The PDK used here is ASAP7 with modified .lib files: the timing, capacitance and power values were changed, while the .lef, .gds and wire RC files are unchanged. All results below are for the modified .lib, and differ from what the original PDK gives.

===== src/rtl/muldiv_pkg.sv =====
// Shared constants for the sequential RV32M multiply/divide unit:
// funct3 op codes, FSM state encoding and the iteration count.
package muldiv_pkg;

  localparam logic [2:0] OP_MUL    = 3'b000;
  localparam logic [2:0] OP_MULH   = 3'b001;
  localparam logic [2:0] OP_MULHSU = 3'b010;
  localparam logic [2:0] OP_MULHU  = 3'b011;
  localparam logic [2:0] OP_DIV    = 3'b100;
  localparam logic [2:0] OP_DIVU   = 3'b101;
  localparam logic [2:0] OP_REM    = 3'b110;
  localparam logic [2:0] OP_REMU   = 3'b111;

  typedef logic [2:0] state_t;
  localparam state_t S_IDLE = 3'd0;
  localparam state_t S_PREP = 3'd1;
  localparam state_t S_CALC = 3'd2;
  localparam state_t S_FIX  = 3'd3;
  localparam state_t S_DONE = 3'd4;

  localparam int CALC_CYCLES = 32;

  function automatic logic is_mul(input logic [2:0] op);
    return ~op[2];
  endfunction

endpackage


===== src/rtl/muldiv_seq.sv =====
// Sequential RV32M multiply/divide: shift-add multiply, restoring divide, 35-cycle path.
// Optional macro MULDIV_EARLY_OUT_EN short-cuts trivial operations straight from PREP to DONE.
module muldiv_seq
  import muldiv_pkg::*;
#(
  parameter int XLEN = 32
) (
  input  logic            clk_100M,
  input  logic            rst_n,
  input  logic            req,
  input  logic [2:0]      op,
  input  logic [XLEN-1:0] a,
  input  logic [XLEN-1:0] b,
  output logic [XLEN-1:0] result,
  output logic            alu_complete,
  output logic            done
);

  localparam logic [4:0] LAST_CYCLE = 5'(CALC_CYCLES - 1);

  state_t          state;
  logic            req_q;
  logic [2:0]      op_q;
  logic [XLEN-1:0] a_q, b_q;
  logic [XLEN-1:0] opnd_q;   // multiplicand or divisor magnitude
  logic [XLEN:0]   acc_hi;   // product high half / partial remainder
  logic [XLEN-1:0] acc_lo;   // multiplier / dividend, becomes product low half / quotient
  logic            neg_q;
  logic [4:0]      cnt;

  logic            launch;
  logic            sa, sb, neg;
  logic [XLEN-1:0] mag_a, mag_b;
  logic [XLEN:0]   mul_sum, div_shift, div_diff;
  logic [2*XLEN-1:0] prod, prod_fix;
  logic [XLEN-1:0] rem_raw, quo_fix, rem_fix, fix_val;

  assign launch = (state == S_IDLE) && req && !req_q;

  // Operand signedness and final result sign depend only on the op.
  always_comb begin
    sa  = 1'b0;
    sb  = 1'b0;
    neg = 1'b0;
    case (op_q)
      OP_MULH:   begin sa = a_q[XLEN-1]; sb = b_q[XLEN-1]; neg = sa ^ sb; end
      OP_MULHSU: begin sa = a_q[XLEN-1]; neg = sa; end
      OP_DIV:    begin sa = a_q[XLEN-1]; sb = b_q[XLEN-1]; neg = (sa ^ sb) && (|b_q); end
      OP_REM:    begin sa = a_q[XLEN-1]; sb = b_q[XLEN-1]; neg = sa; end
      default:   ;
    endcase
    mag_a = sa ? -a_q : a_q;
    mag_b = sb ? -b_q : b_q;
  end

  always_comb begin
    mul_sum   = {1'b0, acc_hi[XLEN-1:0]} + (acc_lo[0] ? {1'b0, opnd_q} : '0);
    div_shift = {acc_hi[XLEN-1:0], acc_lo[XLEN-1]};
    div_diff  = div_shift - {1'b0, opnd_q};
  end

  always_comb begin
    prod     = {acc_hi[XLEN-1:0], acc_lo};
    prod_fix = neg_q ? -prod : prod;
    rem_raw  = acc_hi[XLEN-1:0];
    quo_fix  = neg_q ? -acc_lo : acc_lo;
    rem_fix  = neg_q ? -rem_raw : rem_raw;
    case (op_q)
      OP_MUL:                      fix_val = prod[XLEN-1:0];
      OP_MULH, OP_MULHSU, OP_MULHU: fix_val = prod_fix[2*XLEN-1:XLEN];
      OP_DIV, OP_DIVU:             fix_val = quo_fix;
      default:                     fix_val = rem_fix;
    endcase
  end

`ifdef MULDIV_EARLY_OUT_EN
  logic            early;
  logic [XLEN-1:0] early_val;

  always_comb begin
    early     = 1'b0;
    early_val = '0;
    if (is_mul(op_q)) begin
      early = (a_q == '0) || (b_q == '0);
    end else if (b_q == '0) begin
      early     = 1'b1;
      early_val = op_q[1] ? a_q : '1;
    end else if (!op_q[0] && a_q == {1'b1, {(XLEN-1){1'b0}}} && b_q == '1) begin
      early     = 1'b1;
      early_val = op_q[1] ? '0 : a_q;
    end
  end
`endif

  // NOTE: all state here updates with non-blocking assignments so every register
  // samples the pre-edge values; the datapath registers are reset too so an
  // aborted operation leaves nothing stale behind.
  always_ff @(posedge clk_100M or negedge rst_n) begin
    if (!rst_n) begin
      state        <= S_IDLE;
      req_q        <= 1'b0;
      op_q         <= '0;
      a_q          <= '0;
      b_q          <= '0;
      opnd_q       <= '0;
      acc_hi       <= '0;
      acc_lo       <= '0;
      neg_q        <= 1'b0;
      cnt          <= '0;
      result       <= '0;
      alu_complete <= 1'b1;
      done         <= 1'b0;
    end else begin
      req_q <= req;
      done  <= 1'b0;
      case (state)
        S_IDLE: begin
          if (launch) begin
            op_q         <= op;
            a_q          <= a;
            b_q          <= b;
            alu_complete <= 1'b0;
            state        <= S_PREP;
          end
        end
        S_PREP: begin
          neg_q  <= neg;
          cnt    <= '0;
          acc_hi <= '0;
          acc_lo <= is_mul(op_q) ? mag_b : mag_a;
          opnd_q <= is_mul(op_q) ? mag_a : mag_b;
          state  <= S_CALC;
`ifdef MULDIV_EARLY_OUT_EN
          if (early) begin
            result       <= early_val;
            done         <= 1'b1;
            alu_complete <= 1'b1;
            state        <= S_DONE;
          end
`endif
        end
        S_CALC: begin
          cnt <= cnt + 5'd1;
          if (is_mul(op_q)) begin
            acc_hi <= {1'b0, mul_sum[XLEN:1]};
            acc_lo <= {mul_sum[0], acc_lo[XLEN-1:1]};
          end else if (!div_diff[XLEN]) begin
            acc_hi <= div_diff;
            acc_lo <= {acc_lo[XLEN-2:0], 1'b1};
          end else begin
            acc_hi <= div_shift;
            acc_lo <= {acc_lo[XLEN-2:0], 1'b0};
          end
          if (cnt == LAST_CYCLE) state <= S_FIX;
        end
        S_FIX: begin
          result       <= fix_val;
          done         <= 1'b1;
          alu_complete <= 1'b1;
          state        <= S_DONE;
        end
        S_DONE:  state <= S_IDLE;
        default: state <= S_IDLE;
      endcase
    end
  end

endmodule

===== config.mk =====
export PLATFORM = asap7
export DESIGN_NAME = muldiv_seq
export DESIGN_NICKNAME = d
export VERILOG_FILES = /design/src/rtl/muldiv_pkg.sv /design/src/rtl/muldiv_seq.sv
export SDC_FILE = /design/constraint.sdc
export NUM_CORES = 1
export LEC_CHECK = 0
export BUFFER_PORTS_ARGS = -buffer_cell BUFx3_ASAP7_75t_R
export CORE_MARGIN = 2
export CORE_UTILIZATION = 40
export CORNER = TC
export CTS_BUF_LIST = BUFx8_ASAP7_75t_R
export DETAILED_ROUTE_END_ITERATION = 8
export SLEW_MARGIN = 5
export SYNTH_ARGS = -nofsm -noshare
export SYNTH_HDL_FRONTEND = slang
export SYNTH_SLANG_ARGS = --single-unit
export TC_NLDM_LIB_FILES = /design/modified/asap7sc7p5t_AO_RVT_TT_nldm_211120.lib /design/modified/asap7sc7p5t_INVBUF_RVT_TT_nldm_220122.lib /design/modified/asap7sc7p5t_OA_RVT_TT_nldm_211120.lib /design/modified/asap7sc7p5t_SIMPLE_RVT_TT_nldm_211120.lib /design/modified/asap7sc7p5t_SEQ_RVT_TT_nldm_220123.lib

===== constraint.sdc =====
# times in ps, capacitances in fF
create_clock -name clk_100M -period 1760 [get_ports clk_100M]
set_input_delay 440 -clock clk_100M [delete_from_list [all_inputs] [get_ports clk_100M]]
set_output_delay 440 -clock clk_100M [all_outputs]
set_load 5 [all_outputs]

===== asap7_excerpts/config.mk =====
# Some lines of asap7/config.mk
# The design's config.mk overrides what is set with ?=.
export DONT_USE_CELLS          = *x1p*_ASAP7* *xp*_ASAP7*
export DONT_USE_CELLS          += SDF* ICG*
export IO_PLACER_H             ?= M4
export IO_PLACER_V             ?= M5
export PLACE_DENSITY ?= 0.60
export MIN_ROUTING_LAYER       ?= M2
export MIN_CLK_ROUTING_LAYER   ?= M4
export MAX_ROUTING_LAYER       ?= M7

===== asap7_excerpts/tech.lef =====
# Some lines of asap7/lef/asap7_tech_1x_201209.lef
LAYER M2
  TYPE ROUTING ;
  DIRECTION HORIZONTAL ;
  WIDTH 0.018 ;
  PITCH 0.045 0.036 ;
END M2
LAYER M3
  TYPE ROUTING ;
  DIRECTION VERTICAL ;
  PITCH 0.036 ;
  WIDTH 0.018 ;
END M3
LAYER M4
  TYPE ROUTING ;
  DIRECTION HORIZONTAL ;
  PITCH 0.048 ;
  WIDTH 0.024 ;
END M4
LAYER M5
  TYPE ROUTING ;
  DIRECTION VERTICAL ;
  PITCH 0.048 ;
  WIDTH 0.024 ;
END M5
LAYER M6
  TYPE ROUTING ;
  DIRECTION HORIZONTAL ;
  PITCH 0.064 ;
  WIDTH 0.032 ;
END M6
LAYER M7
  TYPE ROUTING ;
  DIRECTION VERTICAL ;
  PITCH 0.064 ;
  WIDTH 0.032 ;
  TYPE ROUTING ;
  DIRECTION VERTICAL ;
END M7
# Some lines of asap7/lef/asap7sc7p5t_28_R_1x_220121a.lef
SITE asap7sc7p5t
  CLASS CORE ;
  SIZE 0.054 BY 0.270 ;
END asap7sc7p5t

===== asap7_excerpts/setRC.tcl =====
# Some lines of asap7/setRC.tcl
# Resistance in kohm and capacitance in fF, per um of wire. Final timing uses extracted values instead.
set_layer_rc -layer M2 -resistance 4.62311E-02 -capacitance 1.84542E-01
set_layer_rc -layer M3 -resistance 3.63251E-02 -capacitance 1.53955E-01
set_layer_rc -layer M4 -resistance 2.03083E-02 -capacitance 1.89434E-01
set_layer_rc -layer M5 -resistance 1.93005E-02 -capacitance 1.71593E-01
set_layer_rc -layer M6 -resistance 1.18619E-02 -capacitance 1.76146E-01
set_layer_rc -layer M7 -resistance 1.25311E-02 -capacitance 1.47030E-01
set_wire_rc -signal -resistance 3.23151E-02 -capacitance 1.73323E-01
set_wire_rc -clock -resistance 5.13971E-02 -capacitance 1.44549E-01

===== asap7_excerpts/modified/cells.lib =====
/* modified .lib (not the original values) */
/* Excerpt of the modified library that the flow read. Cells: for some kinds of gate, the type with
   the most instances after synthesis (run 1). Some cells of the worst setup path after synthesis
   (run 1) are included. Delay tables are given for some arcs of that path, cut to the rows and
   columns near its slews and loads. Where several tables fit an arc's edges, the slowest sets its
   delay; tables that set no delay on this path are left out. Further tables are examples, with
   their first few index points only. All files have the units and conditions of the first.
   Everything else is left out. */
/* /design/modified/asap7sc7p5t_AO_RVT_TT_nldm_211120.lib (modified) */
library (asap7sc7p5t_AO_RVT_TT_nldm_211120) {
  delay_model : table_lookup;
  capacitive_load_unit (1,ff);
  leakage_power_unit : "1pW";
  time_unit : "1ps";
  voltage_unit : "1V";
  input_threshold_pct_fall : 50;
  input_threshold_pct_rise : 50;
  nom_voltage : 0.7;
  output_threshold_pct_fall : 50;
  output_threshold_pct_rise : 50;
  slew_lower_threshold_pct_fall : 10;
  slew_lower_threshold_pct_rise : 10;
  slew_upper_threshold_pct_fall : 90;
  slew_upper_threshold_pct_rise : 90;
  lu_table_template (delay_template_7x7_x1) {
    variable_1 : input_net_transition;
    variable_2 : total_output_net_capacitance;
  }
  power_lut_template (power_template_7x7_x1) {
    variable_1 : input_transition_time;
    variable_2 : total_output_net_capacitance;
  }
  cell (AO21x1_ASAP7_75t_R) {
    area : 0.08748;
    leakage_power () {
      value : 99.4931;
    }
    pin (Y) {
      direction : output;
      function : "(A1 * A2) + (B)";
      max_capacitance : 46.08;
      timing () {
        related_pin : "A1";
        timing_sense : positive_unate;
        timing_type : combinational;
        cell_fall (delay_template_7x7_x1) {
          index_1 ("20, 40");
          index_2 ("1.44, 2.88");
          values ( \
            "31.5758, 37.6385", \
            "38.0106, 44.1556" \
          );
        }
      }
      internal_power () {
        related_pin : "B";
        when : "(!A1 * !A2)";
        rise_power (power_template_7x7_x1) {
          index_1 ("5, 10");
          index_2 ("0.72, 1.44");
          values ( \
            "0.118254, 0.122997", \
            "0.113387, 0.117862" \
          );
        }
      }
    }
    pin (A1) {
      direction : input;
      capacitance : 0.750634;
      rise_capacitance : 0.750634;
      fall_capacitance : 0.739097;
    }
    pin (A2) {
      direction : input;
      capacitance : 0.769527;
      rise_capacitance : 0.769527;
      fall_capacitance : 0.768973;
    }
    pin (B) {
      direction : input;
      capacitance : 0.770495;
      rise_capacitance : 0.762088;
      fall_capacitance : 0.770495;
    }
  }
}
/* /design/modified/asap7sc7p5t_INVBUF_RVT_TT_nldm_220122.lib (modified) */
library (asap7sc7p5t_INVBUF_RVT_TT_nldm_211120) {
  lu_table_template (delay_template_7x7_x1) {
    variable_1 : input_net_transition;
    variable_2 : total_output_net_capacitance;
  }
  cell (BUFx2_ASAP7_75t_R) {
    area : 0.0729;
    leakage_power () {
      value : 122.783;
    }
    pin (Y) {
      direction : output;
      function : "A";
      max_capacitance : 92.16;
    }
    pin (A) {
      direction : input;
      capacitance : 0.577021;
      rise_capacitance : 0.577021;
      fall_capacitance : 0.576968;
    }
  }
  cell (BUFx3_ASAP7_75t_R) {
    area : 0.08748;
    pin (Y) {
      direction : output;
      function : "A";
      max_capacitance : 92.16;
      timing () {
        related_pin : "A";
        timing_sense : positive_unate;
        timing_type : combinational;
        cell_fall (delay_template_7x7_x1) {
          index_1 ("10, 20");
          index_2 ("5.76, 11.52");
          values ( \
            "18.2427, 23.2472", \
            "20.9796, 25.8571" \
          );
        }
      }
    }
    pin (A) {
      direction : input;
      capacitance : 0.679957;
      rise_capacitance : 0.679957;
      fall_capacitance : 0.679931;
    }
  }
  cell (INVx1_ASAP7_75t_R) {
    area : 0.04374;
    leakage_power () {
      value : 45.0197;
    }
    pin (Y) {
      direction : output;
      function : "!A";
      max_capacitance : 46.08;
      timing () {
        related_pin : "A";
        timing_sense : negative_unate;
        timing_type : combinational;
        cell_fall (delay_template_7x7_x1) {
          index_1 ("20, 40, 80, 160");
          index_2 ("0.72, 1.44, 2.88");
          values ( \
            "8.99443, 11.9031, 16.3775", \
            "11.8094, 15.8621, 21.879", \
            "15.4482, 21.1089, 29.545", \
            "20.0415, 27.8026, 39.4853" \
          );
        }
      }
    }
    pin (A) {
      direction : input;
      capacitance : 0.60133;
      rise_capacitance : 0.60133;
      fall_capacitance : 0.601058;
    }
  }
}
/* /design/modified/asap7sc7p5t_OA_RVT_TT_nldm_211120.lib (modified) */
library (asap7sc7p5t_OA_RVT_TT_nldm_211120) {
  lu_table_template (delay_template_7x7_x1) {
    variable_1 : input_net_transition;
    variable_2 : total_output_net_capacitance;
  }
  cell (OA211x2_ASAP7_75t_R) {
    area : 0.11664;
    pin (Y) {
      direction : output;
      function : "(A1 * B * C) + (A2 * B * C)";
      max_capacitance : 92.16;
      timing () {
        related_pin : "A1";
        timing_sense : positive_unate;
        timing_type : combinational;
        cell_fall (delay_template_7x7_x1) {
          index_1 ("10, 20");
          index_2 ("1.44, 2.88");
          values ( \
            "35.536, 39.7824", \
            "38.066, 42.3349" \
          );
        }
      }
    }
    pin (A1) {
      direction : input;
      capacitance : 0.556425;
      rise_capacitance : 0.55076;
      fall_capacitance : 0.556425;
    }
    pin (A2) {
      direction : input;
      capacitance : 0.589275;
      rise_capacitance : 0.588982;
      fall_capacitance : 0.589275;
    }
    pin (B) {
      direction : input;
      capacitance : 0.448946;
      rise_capacitance : 0.448946;
      fall_capacitance : 0.441806;
    }
    pin (C) {
      direction : input;
      capacitance : 0.461078;
      rise_capacitance : 0.461078;
      fall_capacitance : 0.451276;
    }
  }
  cell (OA21x2_ASAP7_75t_R) {
    area : 0.10206;
    leakage_power () {
      value : 101.359;
    }
    pin (Y) {
      direction : output;
      function : "(A1 * B) + (A2 * B)";
      max_capacitance : 92.16;
    }
    pin (A1) {
      direction : input;
      capacitance : 0.63234;
      rise_capacitance : 0.623745;
      fall_capacitance : 0.63234;
    }
    pin (A2) {
      direction : input;
      capacitance : 0.666776;
      rise_capacitance : 0.665673;
      fall_capacitance : 0.666776;
    }
    pin (B) {
      direction : input;
      capacitance : 0.652826;
      rise_capacitance : 0.652826;
      fall_capacitance : 0.644227;
    }
  }
}
/* /design/modified/asap7sc7p5t_SIMPLE_RVT_TT_nldm_211120.lib (modified) */
library (asap7sc7p5t_SIMPLE_RVT_TT_nldm_211120) {
  lu_table_template (delay_template_7x7_x1) {
    variable_1 : input_net_transition;
    variable_2 : total_output_net_capacitance;
  }
  power_lut_template (power_template_7x7_x1) {
    variable_1 : input_transition_time;
    variable_2 : total_output_net_capacitance;
  }
  cell (AND2x2_ASAP7_75t_R) {
    area : 0.08748;
    leakage_power () {
      value : 98.8588;
    }
    pin (Y) {
      direction : output;
      function : "(A * B)";
      max_capacitance : 92.16;
      timing () {
        related_pin : "A";
        timing_sense : positive_unate;
        timing_type : combinational;
        cell_rise (delay_template_7x7_x1) {
          index_1 ("5, 10, 20");
          index_2 ("1.44, 2.88");
          values ( \
            "19.6216, 23.2398", \
            "20.8447, 24.452", \
            "23.1758, 26.7769" \
          );
        }
      }
    }
    pin (A) {
      direction : input;
      capacitance : 0.63799;
      rise_capacitance : 0.63799;
      fall_capacitance : 0.620536;
    }
    pin (B) {
      direction : input;
      capacitance : 0.694745;
      rise_capacitance : 0.694353;
      fall_capacitance : 0.694745;
    }
  }
  cell (FAx1_ASAP7_75t_R) {
    area : 0.20412;
    pin (CON) {
      direction : output;
      function : "(!A * !B) + (!A * !CI) + (!B * !CI)";
      max_capacitance : 46.08;
      timing () {
        related_pin : "CI";
        timing_sense : negative_unate;
        timing_type : combinational;
        when : "(!A * B)";
        cell_rise (delay_template_7x7_x1) {
          index_1 ("10, 20");
          index_2 ("0.72, 1.44, 2.88");
          values ( \
            "19.2694, 24.8425, 35.8158", \
            "22.1667, 27.8235, 38.7818" \
          );
        }
      }
    }
    pin (SN) {
      direction : output;
      function : "(A * B * !CI) + (A * !B * CI) + (!A * B * CI) + (!A * !B * !CI)";
      max_capacitance : 46.08;
    }
    pin (A) {
      direction : input;
      capacitance : 2.08273;
      rise_capacitance : 2.07855;
      fall_capacitance : 2.08273;
    }
    pin (B) {
      direction : input;
      capacitance : 2.27625;
      rise_capacitance : 2.27528;
      fall_capacitance : 2.27625;
    }
    pin (CI) {
      direction : input;
      capacitance : 1.70368;
      rise_capacitance : 1.70122;
      fall_capacitance : 1.70368;
    }
  }
  cell (MAJx2_ASAP7_75t_R) {
    area : 0.13122;
    leakage_power () {
      value : 123.884;
    }
    pin (Y) {
      direction : output;
      function : "(A * B) + (A * C) + (B * C)";
      max_capacitance : 92.16;
    }
    pin (A) {
      direction : input;
      capacitance : 0.681285;
      rise_capacitance : 0.68087;
      fall_capacitance : 0.681285;
    }
    pin (B) {
      direction : input;
      capacitance : 1.28559;
      rise_capacitance : 1.2754;
      fall_capacitance : 1.28559;
    }
    pin (C) {
      direction : input;
      capacitance : 1.09327;
      rise_capacitance : 1.09327;
      fall_capacitance : 1.09232;
    }
  }
  cell (NAND2x1_ASAP7_75t_R) {
    area : 0.08748;
    leakage_power () {
      value : 46.5301;
    }
    pin (Y) {
      direction : output;
      function : "(!A) + (!B)";
      max_capacitance : 46.08;
      timing () {
        related_pin : "A";
        timing_sense : negative_unate;
        timing_type : combinational;
        cell_rise (delay_template_7x7_x1) {
          index_1 ("5, 10");
          index_2 ("0.72, 1.44");
          values ( \
            "7.47151, 9.60574", \
            "8.7066, 10.9109" \
          );
        }
      }
    }
    pin (A) {
      direction : input;
      capacitance : 1.19812;
      rise_capacitance : 1.19812;
      fall_capacitance : 1.1543;
    }
    pin (B) {
      direction : input;
      capacitance : 1.1983;
      rise_capacitance : 1.1965;
      fall_capacitance : 1.1983;
    }
  }
  cell (NOR2x1_ASAP7_75t_R) {
    area : 0.08748;
    leakage_power () {
      value : 86.9866;
    }
    pin (Y) {
      direction : output;
      function : "(!A * !B)";
      max_capacitance : 46.08;
      timing () {
        related_pin : "A";
        timing_sense : negative_unate;
        timing_type : combinational;
        cell_rise (delay_template_7x7_x1) {
          index_1 ("5, 10");
          index_2 ("0.72, 1.44");
          values ( \
            "9.78094, 12.7377", \
            "11.3655, 14.3456" \
          );
        }
      }
    }
    pin (A) {
      direction : input;
      capacitance : 1.1015;
      rise_capacitance : 1.06012;
      fall_capacitance : 1.1015;
    }
    pin (B) {
      direction : input;
      capacitance : 1.1189;
      rise_capacitance : 1.1189;
      fall_capacitance : 1.11618;
    }
  }
  cell (OR2x2_ASAP7_75t_R) {
    area : 0.08748;
    pin (Y) {
      direction : output;
      function : "(A) + (B)";
      max_capacitance : 92.16;
      timing () {
        related_pin : "A";
        timing_sense : positive_unate;
        timing_type : combinational;
        cell_fall (delay_template_7x7_x1) {
          index_1 ("20, 40");
          index_2 ("1.44, 2.88, 5.76");
          values ( \
            "23.7244, 26.7047, 31.6518", \
            "27.7677, 30.7731, 35.7747" \
          );
        }
      }
    }
    pin (A) {
      direction : input;
      capacitance : 0.577657;
      rise_capacitance : 0.564822;
      fall_capacitance : 0.577657;
    }
    pin (B) {
      direction : input;
      capacitance : 0.593671;
      rise_capacitance : 0.593671;
      fall_capacitance : 0.592297;
    }
  }
  cell (OR3x1_ASAP7_75t_R) {
    area : 0.08748;
    leakage_power () {
      value : 52.3568;
    }
    pin (Y) {
      direction : output;
      function : "(A) + (B) + (C)";
      max_capacitance : 46.08;
    }
    pin (A) {
      direction : input;
      capacitance : 0.67432;
      rise_capacitance : 0.67432;
      fall_capacitance : 0.67193;
    }
    pin (B) {
      direction : input;
      capacitance : 0.630491;
      rise_capacitance : 0.617587;
      fall_capacitance : 0.630491;
    }
    pin (C) {
      direction : input;
      capacitance : 0.630817;
      rise_capacitance : 0.616709;
      fall_capacitance : 0.630817;
    }
  }
  cell (TIEHIx1_ASAP7_75t_R) {
    area : 0.04374;
    leakage_power () {
      value : 0.701466;
    }
    pin (H) {
      direction : output;
      function : "1";
    }
  }
  cell (XNOR2x2_ASAP7_75t_R) {
    area : 0.16038;
    leakage_power () {
      value : 248.364;
    }
    pin (Y) {
      direction : output;
      function : "(A * B) + (!A * !B)";
      max_capacitance : 92.16;
      timing () {
        related_pin : "A";
        timing_sense : positive_unate;
        timing_type : combinational;
        when : "B";
        cell_fall (delay_template_7x7_x1) {
          index_1 ("20, 40, 80");
          index_2 ("1.44, 2.88");
          values ( \
            "37.8022, 42.3072", \
            "43.762, 48.2017", \
            "53.2038, 57.9239" \
          );
        }
      }
      internal_power () {
        related_pin : "B";
        when : "!A";
        rise_power (power_template_7x7_x1) {
          index_1 ("5, 10, 20");
          index_2 ("1.44, 2.88, 5.76");
          values ( \
            "0.430928, 0.437826, 0.444603", \
            "0.427444, 0.434056, 0.440585", \
            "0.422314, 0.428925, 0.435826" \
          );
        }
      }
    }
    pin (A) {
      direction : input;
      capacitance : 1.11855;
      rise_capacitance : 1.11365;
      fall_capacitance : 1.11855;
    }
    pin (B) {
      direction : input;
      capacitance : 1.0814;
      rise_capacitance : 1.0814;
      fall_capacitance : 0.961135;
    }
  }
}
/* /design/modified/asap7sc7p5t_SEQ_RVT_TT_nldm_220123.lib (modified) */
library (asap7sc7p5t_SEQ_RVT_TT_nldm_220123) {
  lu_table_template (delay_template_7x7) {
    variable_1 : input_net_transition;
    variable_2 : total_output_net_capacitance;
  }
  power_lut_template (passive_power_template_7x1) {
    variable_1 : input_transition_time;
  }
  cell (DFFASRHQNx1_ASAP7_75t_R) {
    area : 0.37908;
    leakage_power () {
      value : 317.411;
    }
    pin (QN) {
      direction : output;
      function : "IQN";
      max_capacitance : 46.08;
      timing () {
        related_pin : "CLK";
        timing_sense : non_unate;
        timing_type : rising_edge;
        cell_fall (delay_template_7x7) {
          index_1 ("5, 10");
          index_2 ("0.72, 1.44");
          values ( \
            "48.6542, 54.0637", \
            "50.2459, 55.6678" \
          );
        }
      }
    }
    pin (CLK) {
      direction : input;
      capacitance : 0.55085;
      rise_capacitance : 0.55085;
      fall_capacitance : 0.548704;
      internal_power () {
        when : "(!D * !RESETN * !SETN * !QN)";
        rise_power (passive_power_template_7x1) {
          index_1 ("5, 10, 20");
          values ( \
            "0.277695, 0.274672, 0.269597" \
          );
        }
      }
    }
    pin (D) {
      direction : input;
      capacitance : 0.668398;
      rise_capacitance : 0.668398;
      fall_capacitance : 0.664918;
    }
    pin (RESETN) {
      direction : input;
      capacitance : 0.88035;
      rise_capacitance : 0.88035;
      fall_capacitance : 0.877416;
    }
    pin (SETN) {
      direction : input;
      capacitance : 1.28455;
      rise_capacitance : 1.28192;
      fall_capacitance : 1.28455;
    }
    ff (IQN,IQNN) {
      clear : "!SETN";
      clocked_on : "CLK";
      next_state : "!D";
      preset : "!RESETN";
    }
  }
}

Results with the modified .lib:
Use of the excerpt's cells after synthesis (run 1)

Cells by type:

| cell type        | number | total area (sq um) |
|---|---|---|
| AO21x1           | 247    | 21.608 |
| DFFASRHQNx1      | 207    | 78.470 |
| XNOR2x2          | 205    | 32.878 |
| BUFx2            | 182    | 13.268 |
| NOR2x1           | 153    | 13.384 |
| INVx1            | 139    | 6.080 |
| AND2x2           | 133    | 11.635 |
| OA21x2           | 124    | 12.655 |
| NAND2x1          | 121    | 10.585 |
| OA211x2          | 79     | 9.215 |
| OR3x1            | 74     | 6.474 |
| OR2x2            | 49     | 4.287 |
| MAJx2            | 31     | 4.068 |
| BUFx3            | 13     | 1.137 |
| FAx1             | 2      | 0.408 |
| TIEHIx1          | 1      | 0.044 |
| other types (36) | 616    | 77.318 |
| total            | 2,376  | 303.512 |

Cell delays on the worst setup path before layout (run 1)

No wires, ideal clock.

Kind: reg2reg
Clock arrival at the launching flip-flop: 0.0 ps

Arcs:

| cell type   | timing arc | edge in and out | slew at the input (ps) | fanout | output load (fF) | arc delay (ps) | output arrival (ps) |
|---|---|---|---|---|---|---|---|
| DFFASRHQNx1 | CLK->QN    | rise->fall      | 0.0                    | 1      | 1.30             | 51.4           | 51.4 |
| BUFx6f      | A->Y       | fall->fall      | 24.6                   | 10     | 6.90             | 19.2           | 70.6 |
| BUFx4f      | A->Y       | fall->fall      | 9.6                    | 10     | 11.22            | 20.3           | 91.0 |
| BUFx2       | A->Y       | fall->fall      | 17.5                   | 10     | 6.61             | 24.4           | 115.4 |
| BUFx3       | A->Y       | fall->fall      | 19.9                   | 10     | 8.74             | 23.5           | 138.9 |
| BUFx3       | A->Y       | fall->fall      | 18.0                   | 10     | 9.76             | 23.8           | 162.7 |
| BUFx2       | A->Y       | fall->fall      | 19.7                   | 10     | 7.07             | 25.6           | 188.3 |
| BUFx2       | A->Y       | fall->fall      | 21.0                   | 10     | 9.70             | 29.3           | 217.6 |
| BUFx2       | A->Y       | fall->fall      | 27.4                   | 10     | 8.66             | 29.6           | 247.1 |
| OR2x2       | A->Y       | fall->fall      | 25.0                   | 1      | 1.70             | 25.3           | 272.4 |
| FAx1        | CI->CON    | fall->rise      | 11.5                   | 2      | 1.72             | 27.4           | 299.8 |
| INVx1       | A->Y       | rise->fall      | 49.9                   | 4      | 2.85             | 23.7           | 323.5 |
| OA21x2      | A2->Y      | fall->fall      | 26.7                   | 1      | 0.67             | 30.7           | 354.2 |
| OA21x2      | A2->Y      | fall->fall      | 9.8                    | 2      | 1.46             | 27.1           | 381.3 |
| AO21x1      | A2->Y      | fall->fall      | 12.4                   | 3      | 2.17             | 30.7           | 412.0 |
| AO21x1      | A1->Y      | fall->fall      | 22.0                   | 2      | 1.67             | 33.2           | 445.2 |
| OA211x2     | A1->Y      | fall->fall      | 18.5                   | 2      | 1.74             | 38.6           | 483.8 |
| OA22x2      | B2->Y      | fall->fall      | 18.0                   | 4      | 4.22             | 39.4           | 523.2 |
| XNOR2x2     | A->Y       | fall->fall      | 22.8                   | 1      | 0.62             | 36.1           | 559.3 |
| AO32x1      | A3->Y      | fall->fall      | 11.4                   | 1      | 0.77             | 36.7           | 596.0 |
| AO21x1      | B->Y       | fall->fall      | 14.3                   | 1      | 0.66             | 26.4           | 622.3 |

Data arrival time: 622.3 ps
Data required time: 1,751.9 ps
Setup slack: 1,129.6 ps

Results with the modified .lib:
==> results.sh, run 1 <==
export IMPL_n_fill_cell=3839
export IMPL_synth_area_um2=304
export IMPL_synthAdderAreaFrac_pct=1.47
export IMPL_mostFrequentLayoutCell="AO21x1"
export IMPL_synth_comb_area_leader="compound AO/OA/AOI/OAI gates"
export IMPL_drt_iter0_markers=588
export IMPL_layout_area_overhead_vs_synth_pct=5.97
export IMPL_wl_mm=8.48
export IMPL_viasPerCell=8.52
export IMPL_post_cts_setup_buffers=0
export IMPL_power_frac_clock_pct=6.5
export IMPL_start_kind="primary input"
export IMPL_cts_tree="built"
export IMPL_finClkSkew_ps=5.47
export IMPL_clockRootBuffer="BUFx8"
export IMPL_path_max_fanout=91
export IMPL_dp_hpwl_mm=6.47
export IMPL_path_depth=7
export IMPL_synth_main_ff_cell="DFFASRHQNx1"
export IMPL_fin_crit_sh_pct=37.7
export IMPL_netSwitchingFraction_pct=48.8
export IMPL_synth_simple_area_share_pct=22.5
export IMPL_grt_overflow_total=0
export IMPL_mostFrequentLayoutCells="AO21x1, DFFASRHQNx1, TIEHIx1, XNOR2x2, NOR2x1"
export IMPL_die_width_um=31.5
export IMPL_grt_pass1_wl_mm=12.3
export IMPL_tns_ps=0
export IMPL_drc=0
export IMPL_row_count=101
export IMPL_yosys_warnings=1
export IMPL_yosysSeqAreaShare_pct=25.9
export IMPL_synth_area_per_cell_um2=0.128
export IMPL_worstReg2RegStart="acc_hi[16]"
export IMPL_dr_pass1_iters=4
export IMPL_grt_pass1_vias=20500
export IMPL_synth_compound_area_share_pct=28.3
export IMPL_critPathLaunch="req"
export IMPL_p_sw_w=0.000853
export IMPL_fmaxAchievable_mhz=1510
export IMPL_finalHoldViolations=0
export IMPL_ant_nets=0
export IMPL_clock_latency_ps=67
export IMPL_wl_per_cell_um=3.03
export IMPL_place_gp_congestion=0.611
export IMPL_synth_top_area_cell="DFFASRHQNx1"
export IMPL_drive_above_1_share_pct=35.3
export IMPL_start_util_pct=40.5
export IMPL_r2r_slack_ps=1107
export IMPL_worst_setup_path_end_kind="flip-flop"
export IMPL_peakVddDrop_mv=1.93
export IMPL_hold_path_class="reg -> reg"
export IMPL_worstMarginPinSlew_ps=302
export IMPL_crit_chain="BUFx3 -> AND3x1 -> AND3x1 -> BUFx10 -> BUFx24 -> NOR2x1 -> AO21x1"
export IMPL_critPathMostFrequentCell="AND3x1"
export IMPL_vias=23800
export IMPL_power_density_mw_per_mm2=5430
export IMPL_grt_max_degree=136
export IMPL_min_period_ps=663
export IMPL_reg2regPathDepth=11
export IMPL_status="finished clean"
export IMPL_setup_violations=0
export IMPL_clock_path_buffers=3
export IMPL_synth_top_area_share_pct=25.9
export IMPL_ys_types=52
export IMPL_rr_endpoint="acc_hi[8]"
export IMPL_dieArea_um2=995
export IMPL_critPathBufInv=3
export IMPL_seqPwrFrac_pct=23.8
export IMPL_syn_inst=2376
export IMPL_cp_arrival_ps=721
export IMPL_fin_ws_ps=1097
export IMPL_cts_clk_slew_worst_paths_ps=12
export IMPL_finalNetCount=2599
export IMPL_cp_slowest_cell="NOR2x1"
export IMPL_ys_top_cells_by_area="DFFASRHQNx1, XNOR2x2, AO21x1, NOR2x1, BUFx2"
export IMPL_grtUsageTotal_pct=9.76
export IMPL_required_ps=1818
export IMPL_portBuffers=103
export IMPL_dp_slack_ps=1084
export IMPL_core_um2=750
export IMPL_finalMaxSlewViolations=0
export IMPL_h_tree_depth=1
export IMPL_internal_power_w=0.000895
export IMPL_die_h_um=31.5
export IMPL_cts_sinks=207
export IMPL_max_slew_margin_pct=5.54
export IMPL_numCtsBuffers=27
export IMPL_path_delay_family="simple AND/OR/NAND/NOR gates"
export IMPL_synth_seq_cells=207
export IMPL_synthXorXnorAreaFrac_pct=14.3
export IMPL_cts_resized=0
export IMPL_leakage_nw=194
export IMPL_critPathCapture="a_q[26]"
export IMPL_pwr_share_comb_pct=69.7
export IMPL_rsz0062_at_grt="false"
export IMPL_synthArstFlopShare_pct=100
export IMPL_fin_util_pct=42.9
export IMPL_io_pins=104
export IMPL_antenna_cells=0
export IMPL_criticalPathCategory="in -> reg"
export IMPL_max_stage_delay_ps=35
export IMPL_drv_cap=0
export IMPL_cts_hold_buf=0
## kinds of logic after synthesis
| group | count (synthesis) |
|---|---|
| other | 1 |
| adders and majority gates | 33 |
| and+or+nand+nor | 745 |
| DFF | 207 |
| AOI/OAI and AO/OA | 762 |
| xor gates and xnor gates | 268 |
| buffers and inverters | 360 |
## cell type report
class | count | area (um^2) | area share [%]
Clock buffer | 27 | 4.72 | 1.47
Clock inverter | 20 | 1.56 | 0.485
Inverter | 152 | 6.97 | 2.17
Multi-Input combinational cell | 1808 | 202 | 62.8
Sequential cell | 207 | 78.5 | 24.4
Tap cell | 253 | 7.38 | 2.29
Tie cell | 207 | 9.05 | 2.82
Timing Repair Buffer | 124 | 11.5 | 3.58
## flip-flops by register name, indices dropped and copies added, names as in the netlist
register      count
state             3
req_q             1
acc_hi           32
b_q              32
alu_complete      1
acc_lo           32
opnd_q           32
result           32
a_q              32
op_q              3
neg_q             1
done              1
cnt               5
## worst reg2reg max path, stage by stage (launching register included)
cell and delay, ps:
DFFASRHQNx1 105, INVx1 76, OA211x2 60, OR4x1 34, OA211x2 45, AO21x1 32
AO221x1 48, XNOR2x2 42, BUFx3 35, AND3x1 89, XNOR2x1 30, AO222x2 40
## synthesized netlist by cell type (6+ instances only)
library cell    n
OAI21x1        52
AO32x1         28
OA31x2          7
AND2x2        133
AND3x1         96
MAJx2          31
NOR2x1        153
XNOR2x2       205
OR3x1          74
AOI21x1        81
OA22x2         15
OR5x1          11
BUFx2         182
BUFx6f          7
DFFASRHQNx1   207
AND5x1         18
INVx1         139
OA211x2        79
OA21x2        124
BUFx3          13
AO22x1         10
OAI22x1         6
XNOR2x1        28
NAND2x1       121
NOR3x1          6
AND4x1         43
OR2x2          49
INVx2           8
XOR2x2         35
OA222x2         8
AO222x2         9
AO21x1        247
AO221x1        75
OR4x1          31
## stage by stage
stage | cell area (um^2) | power (W) | hold WS (ps) | cells
floorplan | 313 | 0.00149 | 54.1 | 2582
global placement | 315 | 0.00161 | 55.8 | 2750
detailed placement | 315 | 0.00162 | 56.2 | 2750
CTS | 321 | 0.00174 | 55.9 | 2797
global route | 322 | 0.00180 | 57.5 | 2798
finish | 322 | 0.00175 | 56.2 | 2798
## power by group through the flow
stage	Clock, W	Sequential [W]	Combinational (W)
5_1_grt	0.000120	0.000423	0.00126
6_report	0.000113	0.000416	0.00122
3_3_place_gp	0	0.000416	0.00120
4_1_cts	0.000115	0.000414	0.00121
2_1_floorplan	0	0.000310	0.00118
3_5_place_dp	0	0.000417	0.00121
## per-layer routing
metal / vias to the layer above / GRT usage (%) / wire length, um
M5: 2 / 1.70 / 203
M2: 13600 / 23.4 / 3270
M3: 1628 / 19.6 / 4080
M6: 0 / 0 / 2
M7: - / 0 / 0
M4: 140 / 2.75 / 923
M1: 8443 / - / -
## worst min path at each step
stage,end,from,slack (ps),cells past startpoint
6_report,alu_complete,alu_complete,56,1
3_5_place_dp,alu_complete,alu_complete,56,1
4_1_cts,alu_complete,alu_complete,56,1
5_1_grt,alu_complete,alu_complete,57,1
3_3_place_gp,alu_complete,alu_complete,56,1
2_1_floorplan,alu_complete,alu_complete,54,1
(Power assumes the default switching activity.)
==> inputs of run 2 (changes only) <==
==> constraint.sdc (replaced) <==
# times in ps, capacitances in fF
create_clock -name clk_100M -period 610 [get_ports clk_100M]
set_input_delay 152.5 -clock clk_100M [delete_from_list [all_inputs] [get_ports clk_100M]]
set_output_delay 152.5 -clock clk_100M [all_outputs]
set_load 5 [all_outputs]
Results with the modified .lib:
==> run 2 against run 1 <==
Effect of this change: final cell count increased by 3.0%; sequential share of layout area down 0.55 points; global-route usage rose by 0.50 points; design area up 2.3%; sequential power increased by 140%; combinational power increased to 3.1 times the previous value; non-clock buffer count up 76; clock power increased to 3.1 times the previous value; wire length up 5.1%; hold slack better by 1.4 ps; largest cell class unchanged.
==> results.sh, run 2 (same netlist as run 1, synthesis figures left out) <==
export IMPL_numCtsBuffers=29
export IMPL_row_count=101
export IMPL_drc=0
export IMPL_m2_length_mm=3.37
export IMPL_vias=24500
export IMPL_power_w=0.00517
export IMPL_core_um2=750
export IMPL_layout_cells_non_filler=2881
export IMPL_path_max_fanout=36
export IMPL_finalMaxSlewViolations=0
export IMPL_regArea_um2=78.5
export IMPL_mostFrequentLayoutCell="AO21x1"
export IMPL_n_fill_cell=3793
export IMPL_worst_setup_path_end_kind="flip-flop"
export IMPL_leakage_nw=203
export IMPL_finClkSkew_ps=6.56
export IMPL_wl_mm=8.91
export IMPL_finalInstanceArea_um2=329
export IMPL_holdWs_ps=57.6
export IMPL_hold_path_class="reg -> reg"
export IMPL_m3_length_mm=4.21
export IMPL_max_slew_margin_pct=34.1
export IMPL_dr_pass1_iters=4
export IMPL_die_width_um=31.5
export IMPL_mostFrequentLayoutCells="AO21x1, DFFASRHQNx1, TIEHIx1, XNOR2x2, BUFx3"
export IMPL_status="finished clean"
export IMPL_finalHoldViolations=0
export IMPL_cts_hold_buf=0
export IMPL_cp_arrival_ps=619
export IMPL_place_gp_congestion=0.621
export IMPL_power_density_mw_per_mm2=15700
export IMPL_cts_tree="built"
export IMPL_placed_area_um2=322
export IMPL_tns_ps=0
export IMPL_min_period_ps=573
export IMPL_die_h_um=31.5
export IMPL_dieArea_um2=995
export IMPL_criticalPathCategory="reg -> reg"
export IMPL_grt_overflow_total=0
export IMPL_fin_crit_sh_pct=93.9
export IMPL_drv_cap=0
export IMPL_wl_per_cell_um=3.09
export IMPL_drt_iter0_markers=828
export IMPL_io_pins=104
export IMPL_dp_hpwl_mm=6.80
export IMPL_viasPerCell=8.52
export IMPL_portBuffers=103
export IMPL_peakVddDrop_mv=5.56
export IMPL_clockRootBuffer="BUFx8"
export IMPL_dp_cells=2827
export IMPL_cts_sinks=207
export IMPL_start_kind="flip-flop"
export IMPL_worstMarginPinSlew_ps=211
export IMPL_cts_resized=0
export IMPL_cts_clk_slew_worst_paths_ps=12
export IMPL_multi_input_area_um2=202
export IMPL_grt_max_degree=98
export IMPL_layout_area_overhead_vs_synth_pct=8.41
export IMPL_clock_latency_ps=68
export IMPL_required_ps=657
export IMPL_start_util_pct=40.5
export IMPL_antenna_cells=0
export IMPL_grtUsageTotal_pct=10.3
export IMPL_finalNetCount=2677
export IMPL_grt_pass1_vias=20800
export IMPL_fmaxAchievable_mhz=1750
export IMPL_ant_nets=0
export IMPL_drive_above_1_share_pct=37.2
export IMPL_grt_pass1_wl_mm=12.9
export IMPL_wl_m4_mm=1.07
export IMPL_rsz0062_at_grt="false"
export IMPL_setup_violations=0
export IMPL_post_cts_setup_buffers=0
export IMPL_h_tree_depth=1
export IMPL_clock_path_buffers=3
## run 2: cell types whose count changed in the layout (fill, tap and decap cells not counted), sizes merged
cell	change
BUF	+78
INV	+5
## run 2: worst max-delay path: stages (launching register included)
cell and delay (ps):
DFFASRHQNx1 61, INVx1 24, AND2x2 28, FAx1 26, MAJx2 36, OA211x2 44, OA21x2 33, AO21x2 39
AO221x1 46, XNOR2x2 42, BUFx6f 22, AND3x1 48, XNOR2x1 30, AO222x2 36
## run 2: where the power goes
part / leakage [nW] / switching, W / total, W / internal (W)
Sequential: 39.2 / 0.000306 / 0.00101 / 0.000704
Clock: 7.79 / 0.000192 / 0.000352 / 0.000159
Combinational: 156 / 0.00202 / 0.00380 / 0.00178
Total: 203 / 0.00252 / 0.00517 / 0.00265
## run 2: worst paths after layout
path | from | endpoint | slack, ps | cells past startpoint
hold reg to reg | alu_complete | alu_complete | 58 | 1
min in group asynchronous | rst_n | acc_hi[22] | 98 | 1
setup / recovery | opnd_q[0] | acc_hi[14] | 37 | 13
hold / removal | alu_complete | alu_complete | 58 | 1
max in group asynchronous | rst_n | b_q[28] | 380 | 2
setup reg to reg | opnd_q[0] | acc_hi[14] | 37 | 13
## run 2: final cells by class
class / count / share of cell area, %
tap: 253 / 2.24
clock inverter: 25 / 0.580
timing repair buffer: 200 / 5.54
multi-input combinational: 1808 / 61.4
clock buffer: 29 / 1.54
inverter: 152 / 2.12
tie: 207 / 2.75
sequential: 207 / 23.8
## run 2: metal layers
| metal | track usage (%) | share of wire [%] | up-vias |
|---|---|---|---|
| M1 | - | - | 8614 |
| M2 | 25.1 | 38 | 14000 |
| M3 | 20.2 | 47 | 1804 |
| M4 | 2.92 | 12 | 152 |
| M5 | 1.94 | 2.9 | 0 |
| M6 | 0 | 0 | 0 |
| M7 | 0 | 0 | - |
## run 2: through the flow
stage	setup slack, ps	util, %
floorplan	0.315	-
global placement	75.1	43.0
detailed placement	66.4	43.0
CTS	67.0	43.9
global route	29.0	43.9
finish	37.3	43.9
==> inputs of run 3 (changes only) <==
--- a/config.mk
+++ b/config.mk
@@ -6,7 +6,7 @@
 export NUM_CORES = 1
 export LEC_CHECK = 0
 export BUFFER_PORTS_ARGS = -buffer_cell BUFx3_ASAP7_75t_R
-export CORE_MARGIN = 2
+export CORE_MARGIN = 2.5
 export CORE_UTILIZATION = 40
 export CORNER = TC
 export CTS_BUF_LIST = BUFx8_ASAP7_75t_R
==> constraint.sdc (replaced) <==
# times in ps, capacitances in fF
create_clock -name clk_100M -period 500 [get_ports clk_100M]
set_input_delay 125 -clock clk_100M [delete_from_list [all_inputs] [get_ports clk_100M]]
set_output_delay 125 -clock clk_100M [all_outputs]
set_load 5 [all_outputs]
Results with the modified .lib:
==> run 3 against run 2 <==
Effect of this change: hold slack worse by 1.8 ps; setup slack got worse by 30 ps; critical endpoint is now acc_hi[23]; power is 25% higher; largest power group unchanged.
==> results.sh, run 3 (same netlist as run 1, synthesis figures left out) <==
export IMPL_critPathLaunch="opnd_q[0]"
export IMPL_row_count=101
export IMPL_antenna_cells=0
export IMPL_start_kind="flip-flop"
export IMPL_leakage_nw=217
export IMPL_numCtsBuffers=29
export IMPL_hp_start="alu_complete"
export IMPL_die_h_um=32.5
export IMPL_power_density_mw_per_mm2=19100
export IMPL_clock_latency_ps=67
export IMPL_reg2regPathDepth=13
export IMPL_finalMaxSlewViolations=0
export IMPL_cts_resized=0
export IMPL_dieArea_mm2=0.00106
export IMPL_clockRootBuffer="BUFx8"
export IMPL_dp_cells=2925
export IMPL_cts_hold_buf=0
export IMPL_worst_setup_path_end_kind="flip-flop"
export IMPL_fin_util_pct=45.2
export IMPL_worstMarginPinSlew_ps=234
export IMPL_wl_per_cell_um=3.07
export IMPL_grt_overflow_total=0
export IMPL_status="finished clean"
export IMPL_drc=0
export IMPL_fin_crit_sh_pct=98.6
export IMPL_io_pins=104
export IMPL_finalHoldViolations=0
export IMPL_finalNetCount=2782
export IMPL_dp_hpwl_mm=7.16
export IMPL_hold_depth=1
export IMPL_rsz0062_at_grt="false"
export IMPL_worstReg2RegStart="opnd_q[0]"
export IMPL_criticalPathCategory="reg -> reg"
export IMPL_mostFrequentLayoutCell="BUFx3"
export IMPL_place_gp_congestion=0.618
export IMPL_grt_pass1_vias=21300
export IMPL_layout_cells_non_filler=2985
export IMPL_dp_slack_ps=-0.519
export IMPL_vias=25100
export IMPL_clock_path_buffers=3
export IMPL_dr_pass1_iters=6
export IMPL_cts_sinks=207
export IMPL_required_ps=559
export IMPL_path_max_fanout=10
export IMPL_drive_above_1_share_pct=39.5
export IMPL_cts_tree="built"
export IMPL_finClkSkew_ps=4.97
export IMPL_peakVddDrop_mv=8.22
export IMPL_start_util_pct=40.5
export IMPL_n_fill_cell=3834
export IMPL_fmaxAchievable_mhz=2030
export IMPL_core_um2=750
export IMPL_power_w=0.00646
export IMPL_portBuffers=103
export IMPL_grt_pass1_wl_mm=13.1
export IMPL_max_slew_margin_pct=26.9
export IMPL_cts_clk_slew_worst_paths_ps=12
export IMPL_viasPerCell=8.42
export IMPL_ant_nets=0
export IMPL_grtUsageTotal_pct=9.83
export IMPL_fin_ws_ps=7.23
export IMPL_drt_iter0_markers=766
export IMPL_die_width_um=32.5
export IMPL_layout_area_overhead_vs_synth_pct=11.5
export IMPL_h_tree_depth=1
export IMPL_grt_max_degree=91
export IMPL_wl_mm=9.15
export IMPL_hold_path_class="reg -> reg"
export IMPL_mostFrequentLayoutCells="BUFx3, AO21x1, DFFASRHQNx1, TIEHIx1, XNOR2x2"
export IMPL_drv_cap=0
export IMPL_min_period_ps=493
export IMPL_setup_violations=0
export IMPL_cp_arrival_ps=552
[run 3: path summary, 6_finish.rpt]
path | end | slack, ps
hold reg to reg | alu_complete | 56
setup reg to reg | acc_hi[23] | 7
max in group asynchronous | acc_hi[6] | 285
setup / recovery | acc_hi[23] | 7
hold / removal | alu_complete | 56
min in group asynchronous | opnd_q[19] | 64
[run 3: cell type report]
class	count	area, um^2	share of cell area [%]
multi-input cells	1808	202	59.7
inverters	152	6.97	2.06
clock inverters	24	1.52	0.448
clock buffers	29	5.07	1.50
repair buffers	305	28.1	8.29
well taps	253	7.38	2.18
flip-flops and latches	207	78.5	23.2
tie cells	207	9.05	2.67
[run 3: per-stage QoR]
step,hold slack [ps],instance area (um^2),setup TNS [ps]
finish,55.8,338,0
global route,53.4,338,0
CTS,51.5,338,0
detailed placement,56.5,331,-0.519
global placement,55.5,331,0
floorplan,54.1,314,-365
[run 3: what timing repair did]
action / in CTS / in global routing
setup buffers: 3 / 4
setup endpoints to repair: 3 / 1
pin swaps: 1 / 6
[run 3: critical path: stages (launching register included)]
cell and delay, ps:
DFFASRHQNx1 57, INVx1 15, AND2x2 25, FAx1 24, MAJx2 36, OA211x2 38
OA21x2 30, AO21x2 32, AO221x1 44, XNOR2x2 47, BUFx6f 20, AND4x1 36
XNOR2x2 45, AO221x1 33
[run 3: where the power goes]
| group | internal, W | total, W | switching, W |
|---|---|---|---|
| combinational | 0.00230 | 0.00491 | 0.00261 |
| clock | 0.000191 | 0.000414 | 0.000223 |
| sequential | 0.000859 | 0.00114 | 0.000278 |
| total | 0.00335 | 0.00646 | 0.00311 |
[run 3: layer usage]
metal  wire length, um  part of all wire, %  global-route usage [%]
M2                3440                   38                    23.4
M3                4220                   46                    19.0
M4                1210                   13                    3.55
M5                 284                  3.1                    1.97
M6                   0                    0                       0
M7                   0                    0                       0
